===== config.mk =====
export PLATFORM = asap7
export DESIGN_NAME = uart_rx_fifo
export DESIGN_NICKNAME = d
export VERILOG_FILES = /design/src/rtl/uart_rx_fifo.sv
export SDC_FILE = /design/constraint.sdc
export NUM_CORES = 1
export LEC_CHECK = 0
export BUFFER_PORTS_ARGS = -buffer_cell BUFx2_ASAP7_75t_R
export CAP_MARGIN = 0
export CORE_MARGIN = 1.5
export CORE_UTILIZATION = 58
export CORNER = BC
export CTS_CLUSTER_DIAMETER = 15
export CTS_CLUSTER_SIZE = 20
export DETAILED_ROUTE_END_ITERATION = 8
export GPL_TIMING_DRIVEN = 0
export PLACE_DENSITY = 0.78
export SLEW_MARGIN = 40
export SYNTH_ARGS = -nofsm -noshare
export SYNTH_HDL_FRONTEND = slang
export SYNTH_SLANG_ARGS = --single-unit

===== constraint.sdc =====
# times in ps, capacitances in fF
create_clock -name clk -period 470 [get_ports clk]
set_input_delay 94 -clock clk [delete_from_list [all_inputs] [get_ports clk]]
set_output_delay 94 -clock clk [all_outputs]
set_load 2 [all_outputs]

===== src/rtl/uart_rx_fifo.sv =====
// 8N1 serial receiver feeding a show-ahead receive FIFO.
// Framing errors and FIFO overruns are reported as one-cycle status pulses.
module uart_rx_fifo #(
    parameter int unsigned CLKS_PER_BIT = 16,
    parameter int unsigned FIFO_DEPTH   = 4,
    localparam int unsigned CW          = $clog2(FIFO_DEPTH + 1)
) (
    input  logic          clk,
    input  logic          rst,
    input  logic          rx_i,
    input  logic          rd_en,
    output logic [7:0]    rd_data,
    output logic          rd_valid,
    output logic [CW-1:0] count,
    output logic          frame_err,
    output logic          overrun
);

    localparam int unsigned PW = $clog2(FIFO_DEPTH);
    localparam int unsigned TW = $clog2(CLKS_PER_BIT);
    localparam logic [TW-1:0] HALF_M1 = TW'(CLKS_PER_BIT / 2 - 1);
    localparam logic [TW-1:0] FULL_M1 = TW'(CLKS_PER_BIT - 1);

    typedef enum logic [1:0] {S_IDLE, S_START, S_DATA, S_STOP} state_e;

    state_e          state_q, state_d;
    logic            sync1_q, sync1_d;
    logic            rx_s_q, rx_s_d;
    logic [TW-1:0]   timer_q, timer_d;
    logic [2:0]      bit_idx_q, bit_idx_d;
    logic [7:0]      shift_q, shift_d;
    logic            err_wait_q, err_wait_d;
    logic            frame_err_q, frame_err_d;
    logic            overrun_q, overrun_d;
    logic [7:0]      mem_q [FIFO_DEPTH];
    logic [7:0]      mem_d [FIFO_DEPTH];
    logic [PW-1:0]   wr_ptr_q, wr_ptr_d;
    logic [PW-1:0]   rd_ptr_q, rd_ptr_d;
    logic [CW-1:0]   count_q, count_d;
    logic            rd_valid_q, rd_valid_d;
    logic [7:0]      rd_data_q, rd_data_d;
    logic            push_c;
    logic            pop_c;
    logic            full_c;
    logic            do_push_c;

    // Receiver: synchronizer, bit timing and framing
    always_comb begin
        state_d     = state_q;
        sync1_d     = rx_i;
        rx_s_d      = sync1_q;
        timer_d     = timer_q;
        bit_idx_d   = bit_idx_q;
        shift_d     = shift_q;
        err_wait_d  = err_wait_q;
        frame_err_d = 1'b0;
        push_c      = 1'b0;
        case (state_q)
            S_IDLE: begin
                if (!rx_s_q) begin
                    timer_d = HALF_M1;
                    state_d = S_START;
                end
            end
            S_START: begin
                if (timer_q == '0) begin
                    if (!rx_s_q) begin
                        timer_d   = FULL_M1;
                        bit_idx_d = 3'd0;
                        state_d   = S_DATA;
                    end else begin
                        state_d = S_IDLE;
                    end
                end else begin
                    timer_d = timer_q - TW'(1);
                end
            end
            S_DATA: begin
                if (timer_q == '0) begin
                    shift_d = {rx_s_q, shift_q[7:1]};
                    timer_d = FULL_M1;
                    if (bit_idx_q == 3'd7) begin
                        state_d = S_STOP;
                    end else begin
                        bit_idx_d = bit_idx_q + 3'd1;
                    end
                end else begin
                    timer_d = timer_q - TW'(1);
                end
            end
            S_STOP: begin
                // After a framing error, hold here until the line returns high
                if (err_wait_q) begin
                    if (rx_s_q) begin
                        err_wait_d = 1'b0;
                        state_d    = S_IDLE;
                    end
                end else if (timer_q == '0) begin
                    if (rx_s_q) begin
                        push_c  = 1'b1;
                        state_d = S_IDLE;
                    end else begin
                        frame_err_d = 1'b1;
                        err_wait_d  = 1'b1;
                    end
                end else begin
                    timer_d = timer_q - TW'(1);
                end
            end
            default: state_d = S_IDLE;
        endcase
    end

    // FIFO: a simultaneous pop frees the slot, so push on full is accepted then
    always_comb begin
        mem_d     = mem_q;
        wr_ptr_d  = wr_ptr_q;
        rd_ptr_d  = rd_ptr_q;
        count_d   = count_q;
        overrun_d = 1'b0;
        pop_c     = rd_en && (count_q != '0);
        full_c    = (count_q == CW'(FIFO_DEPTH));
        do_push_c = push_c && (!full_c || pop_c);
        if (do_push_c) begin
            mem_d[wr_ptr_q] = shift_q;
            wr_ptr_d        = wr_ptr_q + PW'(1);
        end
        if (push_c && full_c && !pop_c) begin
            overrun_d = 1'b1;
        end
        if (pop_c) begin
            rd_ptr_d = rd_ptr_q + PW'(1);
        end
        if (do_push_c && !pop_c) begin
            count_d = count_q + CW'(1);
        end else if (!do_push_c && pop_c) begin
            count_d = count_q - CW'(1);
        end
        rd_valid_d = (count_d != '0);
        rd_data_d  = mem_d[rd_ptr_d];
    end

    always_ff @(posedge clk) begin
        if (rst) begin
            state_q     <= S_IDLE;
            sync1_q     <= 1'b1;
            rx_s_q      <= 1'b1;
            timer_q     <= '0;
            bit_idx_q   <= '0;
            shift_q     <= '0;
            err_wait_q  <= 1'b0;
            frame_err_q <= 1'b0;
            overrun_q   <= 1'b0;
            for (int i = 0; i < int'(FIFO_DEPTH); i++) begin
                mem_q[i] <= '0;
            end
            wr_ptr_q    <= '0;
            rd_ptr_q    <= '0;
            count_q     <= '0;
            rd_valid_q  <= 1'b0;
            rd_data_q   <= '0;
        end else begin
            state_q     <= state_d;
            sync1_q     <= sync1_d;
            rx_s_q      <= rx_s_d;
            timer_q     <= timer_d;
            bit_idx_q   <= bit_idx_d;
            shift_q     <= shift_d;
            err_wait_q  <= err_wait_d;
            frame_err_q <= frame_err_d;
            overrun_q   <= overrun_d;
            mem_q       <= mem_d;
            wr_ptr_q    <= wr_ptr_d;
            rd_ptr_q    <= rd_ptr_d;
            count_q     <= count_d;
            rd_valid_q  <= rd_valid_d;
            rd_data_q   <= rd_data_d;
        end
    end

    assign rd_data   = rd_data_q;
    assign rd_valid  = rd_valid_q;
    assign count     = count_q;
    assign frame_err = frame_err_q;
    assign overrun   = overrun_q;

endmodule


===== asap7_excerpts/config.mk =====
# Excerpt of asap7/config.mk
# The design's config.mk overrides what is set with ?=.
export DONT_USE_CELLS          = *x1p*_ASAP7* *xp*_ASAP7*
export DONT_USE_CELLS          += SDF* ICG*
export IO_PLACER_H             ?= M4
export IO_PLACER_V             ?= M5
export MIN_ROUTING_LAYER       ?= M2
export MIN_CLK_ROUTING_LAYER   ?= M4
export MAX_ROUTING_LAYER       ?= M7

===== asap7_excerpts/tech.lef =====
# Excerpt of asap7/lef/asap7_tech_1x_201209.lef
LAYER M1
  TYPE ROUTING ;
  DIRECTION VERTICAL ;
  PITCH 0.036 ;
  WIDTH 0.018 ;
END M1
LAYER M2
  TYPE ROUTING ;
  DIRECTION HORIZONTAL ;
  WIDTH 0.018 ;
  PITCH 0.045 0.036 ;
END M2
LAYER M3
  TYPE ROUTING ;
  DIRECTION VERTICAL ;
  PITCH 0.036 ;
  WIDTH 0.018 ;
END M3
LAYER M4
  TYPE ROUTING ;
  DIRECTION HORIZONTAL ;
  PITCH 0.048 ;
  WIDTH 0.024 ;
END M4
LAYER M5
  TYPE ROUTING ;
  DIRECTION VERTICAL ;
  PITCH 0.048 ;
  WIDTH 0.024 ;
END M5
LAYER M6
  TYPE ROUTING ;
  DIRECTION HORIZONTAL ;
  PITCH 0.064 ;
  WIDTH 0.032 ;
END M6
LAYER M7
  TYPE ROUTING ;
  DIRECTION VERTICAL ;
  PITCH 0.064 ;
  WIDTH 0.032 ;
  TYPE ROUTING ;
  DIRECTION VERTICAL ;
END M7
# Excerpt of asap7/lef/asap7sc7p5t_28_R_1x_220121a.lef
SITE asap7sc7p5t
  CLASS CORE ;
  SIZE 0.054 BY 0.270 ;
END asap7sc7p5t

===== asap7_excerpts/setRC.tcl =====
# Excerpt of asap7/setRC.tcl
# Resistance in kohm and capacitance in fF, per um of wire. Final timing uses extracted values instead.
set_layer_rc -layer M2 -resistance 4.62311E-02 -capacitance 1.84542E-01
set_layer_rc -layer M3 -resistance 3.63251E-02 -capacitance 1.53955E-01
set_layer_rc -layer M4 -resistance 2.03083E-02 -capacitance 1.89434E-01
set_layer_rc -layer M5 -resistance 1.93005E-02 -capacitance 1.71593E-01
set_layer_rc -layer M6 -resistance 1.18619E-02 -capacitance 1.76146E-01
set_layer_rc -layer M7 -resistance 1.25311E-02 -capacitance 1.47030E-01
set_wire_rc -signal -resistance 3.23151E-02 -capacitance 1.73323E-01
set_wire_rc -clock -resistance 5.13971E-02 -capacitance 1.44549E-01

===== asap7_excerpts/cells.lib =====
/* Excerpt of the cell library that the flow read, with its values unchanged. Cells: for some kinds
   of gate, the type with the most instances after synthesis (run 1). It also covers part of the
   worst setup path after layout (run 1). Delay tables are given for some arcs of that path, cut to
   the rows and columns near its slews and loads. Where several tables fit an arc's edges, the
   slowest sets its delay; tables that set no delay on this path are left out. All files have the
   units and conditions of the first. Everything else is left out. */
/* asap7/lib/NLDM/asap7sc7p5t_AO_RVT_FF_nldm_211120.lib.gz */
library (asap7sc7p5t_AO_RVT_FF_nldm_211120) {
  delay_model : table_lookup;
  capacitive_load_unit (1,ff);
  leakage_power_unit : "1pW";
  time_unit : "1ps";
  voltage_unit : "1V";
  nom_temperature : 0;
  nom_voltage : 0.77;
  operating_conditions (PVT_0P77V_0C) {
    process : 1;
    temperature : 0;
    voltage : 0.77;
  }
  lu_table_template (delay_template_7x7_x1) {
    variable_1 : input_net_transition;
    variable_2 : total_output_net_capacitance;
  }
  cell (AO21x1_ASAP7_75t_R) {
    area : 0.08748;
    leakage_power () {
      value : 82.0151;
    }
    pin (Y) {
      direction : output;
      function : "(A1 * A2) + (B)";
      max_capacitance : 46.08;
    }
    pin (A1) {
      direction : input;
      capacitance : 0.620008;
    }
    pin (A2) {
      direction : input;
      capacitance : 0.634173;
    }
    pin (B) {
      direction : input;
      capacitance : 0.634463;
    }
  }
  cell (AOI211x1_ASAP7_75t_R) {
    area : 0.17496;
    pin (Y) {
      direction : output;
      function : "(!A1 * !B * !C) + (!A2 * !B * !C)";
      max_capacitance : 46.08;
      timing () {
        related_pin : "B";
        timing_sense : negative_unate;
        timing_type : combinational;
        when : "(!A1 * A2 * !C)";
        cell_rise (delay_template_7x7_x1) {
          index_1 ("5, 10, 20");
          index_2 ("0.72, 1.44, 2.88");
          values ( \
            "9.34377, 12.1395, 17.6404", \
            "10.4852, 13.2972, 18.8207", \
            "12.3582, 15.5187, 21.1629" \
          );
        }
      }
    }
    pin (A1) {
      direction : input;
      capacitance : 0.91577;
    }
    pin (A2) {
      direction : input;
      capacitance : 0.997;
    }
    pin (B) {
      direction : input;
      capacitance : 0.975073;
    }
    pin (C) {
      direction : input;
      capacitance : 1.05968;
    }
  }
}
/* asap7/lib/NLDM/asap7sc7p5t_INVBUF_RVT_FF_nldm_220122.lib.gz */
library (asap7sc7p5t_INVBUF_RVT_FF_nldm_211120) {
  lu_table_template (delay_template_7x7_x1) {
    variable_1 : input_net_transition;
    variable_2 : total_output_net_capacitance;
  }
  cell (BUFx3_ASAP7_75t_R) {
    area : 0.08748;
    pin (Y) {
      direction : output;
      function : "A";
      max_capacitance : 92.16;
      timing () {
        related_pin : "A";
        timing_sense : positive_unate;
        timing_type : combinational;
        cell_fall (delay_template_7x7_x1) {
          index_1 ("20, 40");
          index_2 ("2.88, 5.76, 11.52, 23.04");
          values ( \
            "18.4813, 21.196, 26.0084, 35.091", \
            "23.1935, 26.0286, 30.9357, 40.0614" \
          );
        }
      }
    }
    pin (A) {
      direction : input;
      capacitance : 0.693513;
    }
  }
  cell (INVx1_ASAP7_75t_R) {
    area : 0.04374;
    pin (Y) {
      direction : output;
      function : "!A";
      max_capacitance : 46.08;
      timing () {
        related_pin : "A";
        timing_sense : negative_unate;
        timing_type : combinational;
        cell_rise (delay_template_7x7_x1) {
          index_1 ("10, 20");
          index_2 ("0.72, 1.44, 2.88");
          values ( \
            "6.61307, 8.77241, 12.5882", \
            "8.68634, 11.5546, 16.0743" \
          );
        }
      }
    }
    pin (A) {
      direction : input;
      capacitance : 0.683716;
    }
  }
}
/* asap7/lib/NLDM/asap7sc7p5t_OA_RVT_FF_nldm_211120.lib.gz */
library (asap7sc7p5t_OA_RVT_FF_nldm_211120) {
  lu_table_template (delay_template_7x7_x1) {
    variable_1 : input_net_transition;
    variable_2 : total_output_net_capacitance;
  }
  cell (OA221x2_ASAP7_75t_R) {
    area : 0.23328;
    pin (Y) {
      direction : output;
      function : "(A1 * B1 * C) + (A1 * B2 * C) + (A2 * B1 * C) + (A2 * B2 * C)";
      max_capacitance : 92.16;
      timing () {
        related_pin : "A2";
        timing_sense : positive_unate;
        timing_type : combinational;
        when : "(!A1 * B1 * B2 * C)";
        cell_fall (delay_template_7x7_x1) {
          index_1 ("20, 40, 80");
          index_2 ("1.44, 2.88, 5.76");
          values ( \
            "30.8295, 33.6379, 38.1608", \
            "37.2808, 40.0857, 44.5755", \
            "47.6604, 50.6109, 55.2426" \
          );
        }
      }
    }
    pin (A1) {
      direction : input;
      capacitance : 0.961795;
    }
    pin (A2) {
      direction : input;
      capacitance : 1.02501;
    }
    pin (B1) {
      direction : input;
      capacitance : 0.942725;
    }
    pin (B2) {
      direction : input;
      capacitance : 1.00898;
    }
    pin (C) {
      direction : input;
      capacitance : 0.985599;
    }
  }
}
/* asap7/lib/NLDM/asap7sc7p5t_SIMPLE_RVT_FF_nldm_211120.lib.gz */
library (asap7sc7p5t_SIMPLE_RVT_FF_nldm_250407) {
  lu_table_template (delay_template_7x7) {
    variable_1 : input_net_transition;
    variable_2 : total_output_net_capacitance;
  }
  cell (NOR2x1_ASAP7_75t_R) {
    area : 0.08748;
    cell_leakage_power : 45.8729;
    leakage_power () {
      value : 45.8729;
    }
    pin (Y) {
      direction : output;
      function : "(!A * !B)";
      max_capacitance : 46.08;
    }
    pin (A) {
      direction : input;
      capacitance : 1.08944;
    }
    pin (B) {
      direction : input;
      capacitance : 1.10419;
    }
  }
  cell (OR2x2_ASAP7_75t_R) {
    area : 0.08748;
    pin (Y) {
      direction : output;
      function : "(A) + (B)";
      max_capacitance : 92.16;
      timing () {
        related_pin : "A";
        timing_sense : positive_unate;
        timing_type : combinational;
        cell_rise (delay_template_7x7) {
          index_1 ("5, 10, 20, 40");
          index_2 ("2.88, 5.76");
          values ( \
            "16.639, 20.7911", \
            "18.1936, 22.3534", \
            "21.135, 25.2838", \
            "25.4439, 29.649" \
          );
        }
      }
    }
    pin (A) {
      direction : input;
      capacitance : 0.574119;
    }
    pin (B) {
      direction : input;
      capacitance : 0.572042;
    }
  }
  cell (XNOR2x2_ASAP7_75t_R) {
    area : 0.16038;
    pin (Y) {
      direction : output;
      function : "(A * B) + (!A * !B)";
      max_capacitance : 92.16;
      timing () {
        related_pin : "B";
        timing_sense : negative_unate;
        timing_type : combinational;
        when : "!A";
        cell_fall (delay_template_7x7) {
          index_1 ("10, 20");
          index_2 ("2.88, 5.76");
          values ( \
            "28.3497, 32.6001", \
            "30.2613, 34.5213" \
          );
        }
      }
    }
    pin (A) {
      direction : input;
      capacitance : 1.08224;
    }
    pin (B) {
      direction : input;
      capacitance : 1.01434;
    }
  }
}
/* asap7/lib/NLDM/asap7sc7p5t_SEQ_RVT_FF_nldm_220123.lib */
library (asap7sc7p5t_SEQ_RVT_FF_nldm_220123) {
  cell (DFFHQNx1_ASAP7_75t_R) {
    area : 0.2916;
    leakage_power () {
      value : 150.698;
    }
    pin (QN) {
      direction : output;
      function : "IQN";
      max_capacitance : 46.08;
    }
    pin (CLK) {
      direction : input;
      capacitance : 0.52201;
    }
    pin (D) {
      direction : input;
      capacitance : 0.62135;
    }
    ff (IQN,IQNN) {
      clocked_on : "CLK";
      next_state : "!D";
    }
  }
}

Yosys cells after proc, flatten, opt, wreduce, memory -nomap -nowiden. Index checks and enable logic that the tools add are counted.

Logic and storage cells: 105. Input port bits: 4. Register bits after elaboration: 70.

Reductions and logical operators: 21. Bitwise gates (word level): 3. Mux-type cells: 39. Eq/ne operators: 15. Magnitude comparators: 3. Add/subtract/negate cells: 6.

Operators with widths (count): 32-bit bitwise mux (1); 32-bit 2-to-1 mux (1); 4-bit 2-to-1 mux (6); 8-bit 2-to-1 mux (3); 2-bit 2-to-1 mux (9); 3-bit 2-to-1 mux (6); 8-bit binary-select mux with 2-bit select (1); 8-bit demux with 2-bit select (1); 2-bit inequality test (second input constant) (8); 4-bit one-hot mux with 4 select lines (1); 5-bit AND reduction (2); 1-bit 2-to-1 mux (8); 2-bit one-hot mux with 4 select lines (1); 1-bit logical AND (7); 3-bit by 1-bit adder with 3-bit output (second input constant) (2); 3-bit == test (second input constant) (2); 3-bit greater-or-equal comparator (second input constant) (2); 3-bit inequality test (second input constant) (2); 2-bit inverter with 3-bit output (2); 3-bit one-hot mux with 2 select lines (1); 3-bit nonzero test (2); 2-bit by 1-bit adder with 2-bit output (second input constant) (2); 2-bit == test (second input constant) (2); 4-bit zero test (1); other kinds (12) (14).

Depth between registers and ports, before layout. Gate-level depths: netlist (run 1).

Depth after elaboration: 10. Mapped depth: 9. Mapped depth without buffers: 6.

Least setup slack after synthesis (run 1). OpenSTA, ideal clock, no wires.

Path kind: input -> register. From: input port rd_en. To: register rd_data_q[5] (netlist: rd_data[5]). Path buffers: 2. Data arrival time: 252.3 ps. Cell stages on the path: 8. Path slack: 204.2 ps. Setup time: 13.5 ps. Path through: INVx1 > OR2x2 > XNOR2x2 > OR2x2 > BUFx2 > BUFx3 > OA221x2 > AOI211x1.

Longest elaborated chain between the ends: 7. Elaborated cells between the ends (all ways): 9. Classes of those cells: mux: 5; bitwise: 1; reduce/logical: 3.

Ends and longest elaborated chain: start: declaration (RTL line 11) `input logic rd_en,`; 1-bit logical AND * (RTL line 121) `pop_c = rd_en && (count_q != '0);`; 1-bit logical OR (RTL line 123) `do_push_c = push_c && (!full_c || pop_c);`; 1-bit logical AND (RTL line 123); 32-bit 2-to-1 mux (RTL line 124) `if (do_push_c) begin`; 8-bit binary-select mux with 2-bit select * (RTL line 140) `rd_data_d = mem_d[rd_ptr_d];`; 8-bit 2-to-1 mux (not written as such) * (2 in a row) (RTL line 140); end signal: assignment (RTL line 177) `rd_data_q <= rd_data_d;`; end: declaration (RTL line 41) `logic [7:0] rd_data_q, rd_data_d;`.

Mark *: on every way between the ends. The rest lies on a longest branch, timed or not. The select of a mux whose other input is x is not followed. A chain may end at the register's enable or synchronous reset.

Worst setup path after layout (run 1). Same ends and word-level chain as after synthesis.

The excerpt's cells in the synthesized netlist (run 1).
Instances and area: DFFHQNx1 (count 70, total area 20.412 µm²); AO21x1 (count 45, total area 3.937 µm²); NOR2x1 (count 40, total area 3.499 µm²); INVx1 (count 40, total area 1.750 µm²); OA221x2 (count 14, total area 3.266 µm²); OR2x2 (count 10, total area 0.875 µm²); AOI211x1 (count 8, total area 1.400 µm²); XNOR2x2 (count 4, total area 0.642 µm²); BUFx3 (count 1, total area 0.087 µm²); types not in the excerpt (23) (count 141, total area 14.551 µm²); all cells (count 373, total area 50.418 µm²).

Slew, load and delay along the final worst setup path (run 1). With extracted wires. A load is pins plus wire; the timer also models wire resistance, so a delay can differ from the table's value at that load.

Path kind: input -> register. Input arrival: 94.0 ps.

Arc by arc: BUFx2 (arc A->Y, edge in and out fall->fall, wire delay to the input 0.0 ps, input slew 0.2 ps, fanout 5, load 4.80 fF, cell delay 16.4 ps); INVx1 (arc A->Y, edge in and out fall->rise, wire delay to the input 0.3 ps, input slew 15.9 ps, fanout 3, load 2.10 fF, cell delay 12.3 ps); OR2x2 (arc A->Y, edge in and out rise->rise, wire delay to the input 0.1 ps, input slew 16.6 ps, fanout 4, load 4.44 fF, cell delay 22.1 ps); XNOR2x2 (arc B->Y, edge in and out rise->fall, wire delay to the input 0.2 ps, input slew 17.2 ps, fanout 5, load 5.12 fF, cell delay 32.7 ps); OR2x2 (arc B->Y, edge in and out fall->fall, wire delay to the input 0.7 ps, input slew 18.7 ps, fanout 1, load 0.83 fF, cell delay 19.3 ps); BUFx2 (arc A->Y, edge in and out fall->fall, wire delay to the input 0.1 ps, input slew 6.5 ps, fanout 6, load 6.61 fF, cell delay 20.6 ps); BUFx3 (arc A->Y, edge in and out fall->fall, wire delay to the input 0.5 ps, input slew 20.5 ps, fanout 10, load 10.56 fF, cell delay 25.0 ps); OA221x2 (arc A2->Y, edge in and out fall->fall, wire delay to the input 0.8 ps, input slew 22.1 ps, fanout 1, load 1.05 fF, cell delay 30.7 ps); AOI211x1 (arc B->Y, edge in and out fall->rise, wire delay to the input 0.1 ps, input slew 8.9 ps, fanout 1, load 1.43 fF, cell delay 12.9 ps).

Data arrival time: 289.2 ps. Required time: 503.8 ps. Path slack: 214.6 ps.

==> impl_metrics.json, run 1 <==
{
  "outcome": "finished, final reports clean",
  "clk_pin_slew_worst_paths_ps": 27,
  "grtUsageTotal": 0.0740,
  "p_switching_uw": 122,
  "syn_nets": 377,
  "power_density_nw_per_um2": 8350,
  "grt_pass1_wl_um": 1480,
  "gp_congestion": 0.568,
  "io_buffers": 17,
  "viasPerCell": 7.30,
  "swShare": 0.264,
  "fin_setup_tns_ps": 0,
  "drc": 0,
  "ir_drop_uv": 2550,
  "holdPathStages": 1,
  "start_kind": "primary input",
  "die_h_um": 12.3,
  "power_frac_clock": 0.367,
  "intPower_uw": 341,
  "num_antenna_cells": 0,
  "yosysTopAreaCell": "DFFHQNx1",
  "grt_max_degree": 13,
  "ys.flop_type": "DFFHQNx1",
  "clkSinkCount": 70,
  "synth_top_area_frac": 0.405,
  "crit_path_end_kind": "register",
  "ant_nets": 0,
  "clockBufferDepth": 2,
  "finalMaxSlewViolations": 0,
  "vias": 3460,
  "rsz0062_at_grt": "no",
  "cp_slowest_cell": "XNOR2x2",
  "critPathArrivalTime_ps": 289,
  "crit_path_cell_trace": "BUFx2 > INVx1 > OR2x2 > XNOR2x2 > OR2x2 > BUFx2 > BUFx3 > OA221x2 > AOI211x1",
  "overflow": 0,
  "drive_above_1_share": 0.337,
  "drtIter0Drc": 109,
  "fin_area_um2": 55.5,
  "synth.most_common_cell": "DFFHQNx1",
  "max_cap_violations": 0,
  "worst_pin_slew_ps": 56.6,
  "cts_tree": "done",
  "synth_seq_cells": 70,
  "async_flop_share": 0,
  "leakage_uw": 0.0356,
  "rr_worst_depth": 8,
  "timing.fmax_mhz": 3910,
  "core_um2": 85.3,
  "die_area_um2": 152,
  "slew_headroom": 0.823,
  "rows": 34,
  "worstPathRequired_ps": 504,
  "finalHoldViolations": 0,
  "synth_common_cells": "DFFHQNx1, AO21x1, INVx1, NOR2x1, OA21x2",
  "worst-path-max-fanout": 10,
  "seqPwrFrac": 0.506,
  "cp_top_family": "buffers and inverters",
  "wl_per_cell_um": 1.90,
  "netlist-cell-type-count": 32,
  "wl_um": 901,
  "ys_seq_area_frac": 0.405,
  "cts_inserted_buffers": 9,
  "synth.top_cells.by_area": "DFFHQNx1, AO21x1, NOR2x1",
  "root_buffer": "BUFx2",
  "grt_pass1_vias": 3182,
  "cpPeakStageDelay_ps": 33,
  "io_pins": 18,
  "postSynthCellCount": 373,
  "postCtsHoldBufs": 0,
  "fin_crit_sh": 0.543,
  "syn_area_um2": 50.4,
  "period_needed_ps": 255,
  "pwr-share-comb": 0.127,
  "holdCritPathClass": "register to register",
  "setup_viol": 0,
  "dp_hpwl_um": 670,
  "cts_setup_buffers": 0,
  "skew_ps": 4.80,
  "rrSetupSlack_ps": 217,
  "cts_max_level": 3,
  "syn_to_final_growth_pct": 10.1,
  "start_util": 0.591,
  "postCtsResizedCells": 0,
  "ys_warn_count": 1,
  "first_pass_iters": 5,
  "clk_latency_ps": 47,
  "crit_type": "primary input to register",
  "fillers": 453,
  "fp.dieW_um": 12.3,
  "layout.nets": 405,
  "crit_cells": 9,
  "synth_area_per_cell_um2": 0.135,
  "placed_cell_area_um2": 53.6,
  "critPathBufInv": 4
}
==> cell families after synthesis <==
family,share of synthesized area
XOR/XNOR,0.0159
flip-flops,0.405
buffers and inverters,0.0697
AND/OR/NAND/NOR,0.219
AO/OA/AOI/OAI,0.291
==> cell usage in the layout (no fill, tap or decap) <==
cell      instances
AO22x1            1
BUFx3             1
AND3x1            6
AND4x1           15
OR3x1             8
DFFHQNx1         70
AND5x1            1
AND4x2            2
INVx1            40
BUFx6f            3
OA21x2           30
XNOR2x2           4
BUFx4f            2
NOR2x1           40
BUFx2            44
OA211x2          12
BUFx12            1
INVx6             1
OAI21x1           1
AO221x1           3
AO32x1            1
BUFx24            1
AND2x2            7
NAND3x2           1
AO211x2           1
OR5x1             1
NAND2x1          18
OR2x2            10
OR4x1             3
OA221x2          14
XOR2x2            1
INVx5             1
AOI21x1           4
AO21x1           45
AO21x2            1
AOI211x1          8
NAND3x1           4
==> cell type report <==
cell class	instances	area, µm²	share of cell area
Inverter	40	1.75	0.0315
Tap cell	68	1.98	0.0357
Sequential cell	70	20.4	0.368
Clock buffer	14	1.63	0.0294
Buffer	21	1.76	0.0318
Multi-Input combinational cell	242	26.5	0.477
Timing Repair Buffer	17	1.24	0.0223
Clock inverter	2	0.219	0.00394
==> metrics by stage <==
step                hold WS [ps]   util  setup WS, ps  power (µW)  instances
global route                33.4  0.651           210         474        474
floorplan                   30.4      -           204         294        373
global placement            31.1  0.629           173         302        458
detailed placement          31.1  0.629           172         302        458
CTS                         32.2  0.651           218         465        474
finish                      31.9  0.651           215         463        474
==> path summary, 6_finish.rpt <==
check / from / endpoint
max: rd_en / rd_data[5]
min reg2reg: rx_s_d / rx_s_q
min: rx_s_d / rx_s_q
max reg2reg: count[0] / rd_data[5]
==> flip-flops by register name, summed over array words and instances, names as in the netlist <==
signal	flops
rd_ptr_q	2
rd_valid	1
state_q	2
overrun	1
wr_ptr_q	2
rx_s_q	1
count	3
shift_q	8
rd_data	8
frame_err	1
rx_s_d	1
err_wait_q	1
mem_q	32
bit_idx_q	3
timer_q	4
==> routing by layer <==
metal	vias up	GRT usage	routed length, µm
M7	-	0	0
M3	177	0.149	441
M4	22	0.0163	66
M5	0	0.0211	18
M6	0	0	0
M2	1901	0.173	373
M1	1360	-	-
==> power by group through the flow <==
stage	registers, µW	logic, µW	clock network [µW]
after global routing	235	61.1	178
after global placement	243	58.2	0
final	234	58.9	170
after floorplan	243	51.5	0
after detailed placement	243	58.7	0
after CTS	234	58.8	172
No activity file was read; power rests on OpenSTA's default activity.
==> run 2: changes to the inputs <==
==> constraint.sdc (replaced) <==
# times in ps, capacitances in fF
create_clock -name clk -period 240 [get_ports clk]
set_input_delay 48 -clock clk [delete_from_list [all_inputs] [get_ports clk]]
set_output_delay 48 -clock clk [all_outputs]
set_load 2 [all_outputs]
==> run 2 against run 1 <==
Net effect: cell count grew 1.9%; first-iteration DRC count shrank 16%; hold slack lost 20 ps; setup slack lost 210 ps; non-clock buffer count grew 9; total power grew 98%; via count grew 1.2%; flip-flop and latch count is the same; critical path depth shrank 1; clock skew grew 0.23 ps; routed wire length grew 1.0%; combinational power grew 110%; critical endpoint is now rd_data[4]; largest power group unchanged.
==> impl_metrics.json, run 2 (same netlist as run 1, synthesis figures left out) <==
{
  "outcome": "finished, final reports clean",
  "drive_above_1_share": 0.361,
  "overflow": 0,
  "first_pass_iters": 4,
  "io_pins": 18,
  "holdWs_ps": 12.3,
  "syn_to_final_growth_pct": 11.9,
  "vias": 3502,
  "grt_max_degree": 19,
  "r2r-start": "timer_q[1]",
  "dp_hpwl_um": 670,
  "final_cell_mix": "DFFHQNx1, BUFx2, AO21x1",
  "fin_crit_sh": 0.982,
  "clkSinkCount": 70,
  "die_area_um2": 152,
  "rows": 34,
  "skew_ps": 5.04,
  "grt_pass1_wl_um": 1480,
  "drc": 0,
  "holdPathStages": 2,
  "instances_no_fill": 483,
  "multi_input_area_um2": 26.5,
  "rr_endpoint": "rd_data[4]",
  "fin_area_um2": 56.4,
  "rsz0062_at_grt": "no",
  "slew_headroom": 0.823,
  "cts_max_level": 3,
  "core_um2": 85.3,
  "cts_inserted_buffers": 9,
  "cts_tree": "done",
  "gp_congestion": 0.568,
  "seqCellArea_um2": 20.4,
  "start_kind": "register",
  "worstHoldStart": "rx_i",
  "timing.fmax_mhz": 4240,
  "power_density_nw_per_um2": 16300,
  "finalMaxSlewViolations": 0,
  "clk_pin_slew_worst_paths_ps": 27,
  "largest-register": "mem_q",
  "num_antenna_cells": 0,
  "wl_per_cell_um": 1.88,
  "grtUsageTotal": 0.0740,
  "final_common_cell": "DFFHQNx1",
  "critPathArrivalTime_ps": 270,
  "root_buffer": "BUFx2",
  "largest_reg_flops": 32,
  "finalHoldViolations": 0,
  "worstPathRequired_ps": 274,
  "die_h_um": 12.3,
  "fin_setup_tns_ps": 0,
  "worst-path-max-fanout": 10,
  "fillers": 452,
  "placed_cell_area_um2": 53.6,
  "hold_end": "rx_s_d",
  "fp.dieW_um": 12.3,
  "place_inst": 458,
  "crit_path_end_kind": "register",
  "clk_latency_ps": 48,
  "io_buffers": 17,
  "max_cap_violations": 0,
  "clockBufferDepth": 2,
  "ir_drop_uv": 5130,
  "layout.nets": 414,
  "rr_worst_depth": 8,
  "leakage_uw": 0.0371,
  "holdCritPathClass": "primary input to register",
  "worst_pin_slew_ps": 56.7,
  "grt_pass1_vias": 3203,
  "viasPerCell": 7.25,
  "period_needed_ps": 236,
  "pre_cts_slack_ps": -12.0,
  "rrSetupSlack_ps": 4,
  "wl_um": 910,
  "crit_type": "register to register",
  "worst_slack_ps": 4.26,
  "drtIter0Drc": 92,
  "setup_viol": 0,
  "start_util": 0.591,
  "ant_nets": 0
}
run 2: routing by layer:
| layer | part of all wire | vias up | global-route usage | wire, µm |
|---|---|---|---|---|
| M7 | 0 | - | 0 | 0 |
| M6 | 0 | 0 | 0 | 0 |
| M5 | 0.020 | 0 | 0.0211 | 18 |
| M4 | 0.075 | 22 | 0.0163 | 68 |
| M3 | 0.49 | 186 | 0.149 | 447 |
| M2 | 0.41 | 1916 | 0.173 | 376 |
| M1 | - | 1378 | - | - |
run 2: through the flow:
step / power, µW / util
6_report: 917 / 0.661
2_1_floorplan: 576 / -
5_1_grt: 936 / 0.661
4_1_cts: 913 / 0.653
3_3_place_gp: 591 / 0.629
3_5_place_dp: 592 / 0.629
run 2: layout make-up:
cell class / instances / area share
flip-flops and latches: 70 / 0.362
well taps: 68 / 0.0352
clock buffers: 14 / 0.0290
multi-input cells: 242 / 0.470
plain buffers: 20 / 0.0310
repair buffers: 27 / 0.0372
inverters: 40 / 0.0310
clock inverters: 2 / 0.00388
run 2: how the worst max path moves through the flow:
stage	from	end	slack, ps
2_1_floorplan	count[0]	rd_data[5]	6
3_3_place_gp	rd_en	rd_data[5]	-11
3_5_place_dp	rd_en	rd_data[5]	-12
4_1_cts	count[2]	rd_data[6]	0.1
5_1_grt	timer_q[1]	rd_data[4]	0.07
6_report	timer_q[1]	rd_data[4]	4
run 2: critical path, cell delays in order (launching register included):
cell and delay (ps):
DFFHQNx1 55, AND4x1 29, BUFx6f 16, AND4x1 28
BUFx6f 17, NAND3x2 12, AO21x1 24, OA221x2 29
AOI211x1 12
run 2: what timing repair did:
item | in CTS | in global routing
endpoints found under the setup margin | 7 | 8
hold buffers | 0 | 0
setup buffers | 3 | 6
gates resized for setup | 2 | 4
pin swaps | 0 | 3
cloned | 0 | 1
run 2: power breakdown:
| part | switching (µW) | internal, µW | leakage [µW] | total (µW) |
|---|---|---|---|---|
| Combinational | 66.8 | 58.2 | 0.0241 | 125 |
| Clock | 168 | 166 | 0.00147 | 334 |
| Sequential | 6.91 | 450 | 0.0116 | 457 |
| Total | 242 | 675 | 0.0371 | 917 |
==> run 3: changes to the inputs <==
--- a/config.mk
+++ b/config.mk
@@ -8,13 +8,11 @@
 export BUFFER_PORTS_ARGS = -buffer_cell BUFx2_ASAP7_75t_R
 export CAP_MARGIN = 0
 export CORE_MARGIN = 1.5
-export CORE_UTILIZATION = 58
+export CORE_UTILIZATION = 37
 export CORNER = BC
 export CTS_CLUSTER_DIAMETER = 15
-export CTS_CLUSTER_SIZE = 20
 export DETAILED_ROUTE_END_ITERATION = 8
 export GPL_TIMING_DRIVEN = 0
-export PLACE_DENSITY = 0.78
 export SLEW_MARGIN = 40
 export SYNTH_ARGS = -nofsm -noshare
 export SYNTH_HDL_FRONTEND = slang
==> run 3 against run 2 <==
Net effect: register-to-register slack barely moved; non-clock buffer count rose by 6; highest routed layer unchanged; global-route usage fell by 1.3 points; clock power rose by 1%; design area rose by 1.9%; die area rose by 42%; cell count rose by 4.6%; sequential share of layout area fell by 0.64 points; clock-buffer cell count fell by 2.
==> impl_metrics.json, run 3 (same netlist as run 1, synthesis figures left out) <==
{
  "grt_pass1_vias": 3216,
  "crit_path_end_kind": "register",
  "finalMaxSlewViolations": 0,
  "leakage_uw": 0.0379,
  "crit_type": "register to register",
  "first_pass_iters": 3,
  "vias": 3524,
  "max_cap_violations": 0,
  "fillers": 684,
  "final_common_cell": "DFFHQNx1",
  "skew_ps": 3.36,
  "drtIter0Drc": 86,
  "finalPower_uw": 928,
  "die_h_um": 14.7,
  "setup.worst_path.start": "count[0]",
  "grtUsageTotal": 0.0611,
  "clkSinkCount": 70,
  "start_kind": "register",
  "timing.fmax_mhz": 4240,
  "critPathArrivalTime_ps": 270,
  "start_util": 0.383,
  "clk_pin_slew_worst_paths_ps": 19,
  "finalHoldViolations": 0,
  "seqPwrFrac": 0.495,
  "grt_pass1_wl_um": 1650,
  "worstHoldStart": "rx_i",
  "seqCellArea_um2": 20.5,
  "ant_nets": 0,
  "largest_reg_flops": 32,
  "placed_cell_area_um2": 54.1,
  "r2r-start": "count[0]",
  "worst-path-max-fanout": 7,
  "rows": 42,
  "period_needed_ps": 236,
  "fp.dieW_um": 14.7,
  "dp_hpwl_um": 718,
  "gp_congestion": 0.531,
  "grt_max_degree": 19,
  "io_pins": 18,
  "fin_area_um2": 57.5,
  "wl_per_cell_um": 2.10,
  "io_buffers": 17,
  "die_area_um2": 215,
  "ir_drop_uv": 4790,
  "wl_um": 1060,
  "postCtsHoldBufs": 0,
  "p_switching_uw": 245,
  "swShare": 0.264,
  "fin_crit_sh": 0.983,
  "rsz0062_at_grt": "no",
  "setup_viol": 0,
  "core_um2": 132,
  "power_density_nw_per_um2": 16100,
  "multi_input_area_um2": 26.5,
  "holdCritPathClass": "primary input to register",
  "pwr-share-comb": 0.140,
  "clk_latency_ps": 48,
  "intPower_uw": 682,
  "clockBufferDepth": 2,
  "fin_util": 0.437,
  "largest-register": "mem_q",
  "final_cell_mix": "DFFHQNx1, AO21x1, INVx1, NOR2x1, BUFx2",
  "cts_tree": "done",
  "drive_above_1_share": 0.378,
  "power_frac_clock": 0.365,
  "cts_inserted_buffers": 9,
  "num_antenna_cells": 0,
  "cts_max_level": 3,
  "root_buffer": "BUFx4",
  "viasPerCell": 6.98,
  "worst_pin_slew_ps": 63.3,
  "syn_to_final_growth_pct": 14.0,
  "overflow": 0,
  "layout.nets": 420,
  "slew_headroom": 0.802,
  "outcome": "finished, final reports clean",
  "drc": 0,
  "worstPathRequired_ps": 275
}
run 3: power by group through the flow:
stage,logic (µW),clock network (µW),registers (µW)
final,130,339,459
after global routing,135,356,459
after CTS,123,343,459
after detailed placement,117,0,477
after global placement,116,0,477
after floorplan,101,0,476
run 3: metrics by stage:
step,setup TNS [ps],std cells,worst slack (ps),hold slack (ps)
2_1_floorplan,0,373,6.31,30.4
3_3_place_gp,-59.8,474,-14.0,31.2
3_5_place_dp,-55.1,474,-13.4,31.6
4_1_cts,0,493,0.613,12.0
5_1_grt,0,505,0.337,9.74
6_report,0,505,4.18,12.8
run 3: timing repair:
action                     4_1_cts  5_1_grt
resized for setup                4        5
cloned                           0        2
setup buffers                    4       10
setup endpoints to repair        7        8
pin swaps                        0        6
run 3: worst max-delay path, stage by stage (launching register included):
cell	delay (ps)
DFFHQNx2	45
AND3x1	21
OR2x2	20
XNOR2x2	33
OR2x2	20
BUFx2	22
BUFx2	25
OA221x2	22
AOI211x1	11
run 3: worst paths after layout:
check / end / slack, ps / cells after the start
max: rd_data[0] / 4 / 8
min: rx_s_d / 13 / 2
max reg2reg: rd_data[0] / 4 / 8
min reg2reg: rx_s_q / 31 / 1
run 3: layout make-up:
class	instances	share of cell area
clock inverter	4	0.00558
tap	84	0.0426
sequential	70	0.356
clock buffer	12	0.0269
timing repair buffer	33	0.0464
buffer	20	0.0304
multi-input combinational	242	0.462
inverter	40	0.0304
run 3: per-layer routing:
metal / up-vias / wire [µm] / track usage
M6: 0 / 0 / 0
M3: 137 / 545 / 0.127
M1: 1390 / - / -
M7: - / 0 / 0
M4: 18 / 56 / 0.0185
M2: 1979 / 442 / 0.136
M5: 0 / 16 / 0.0138
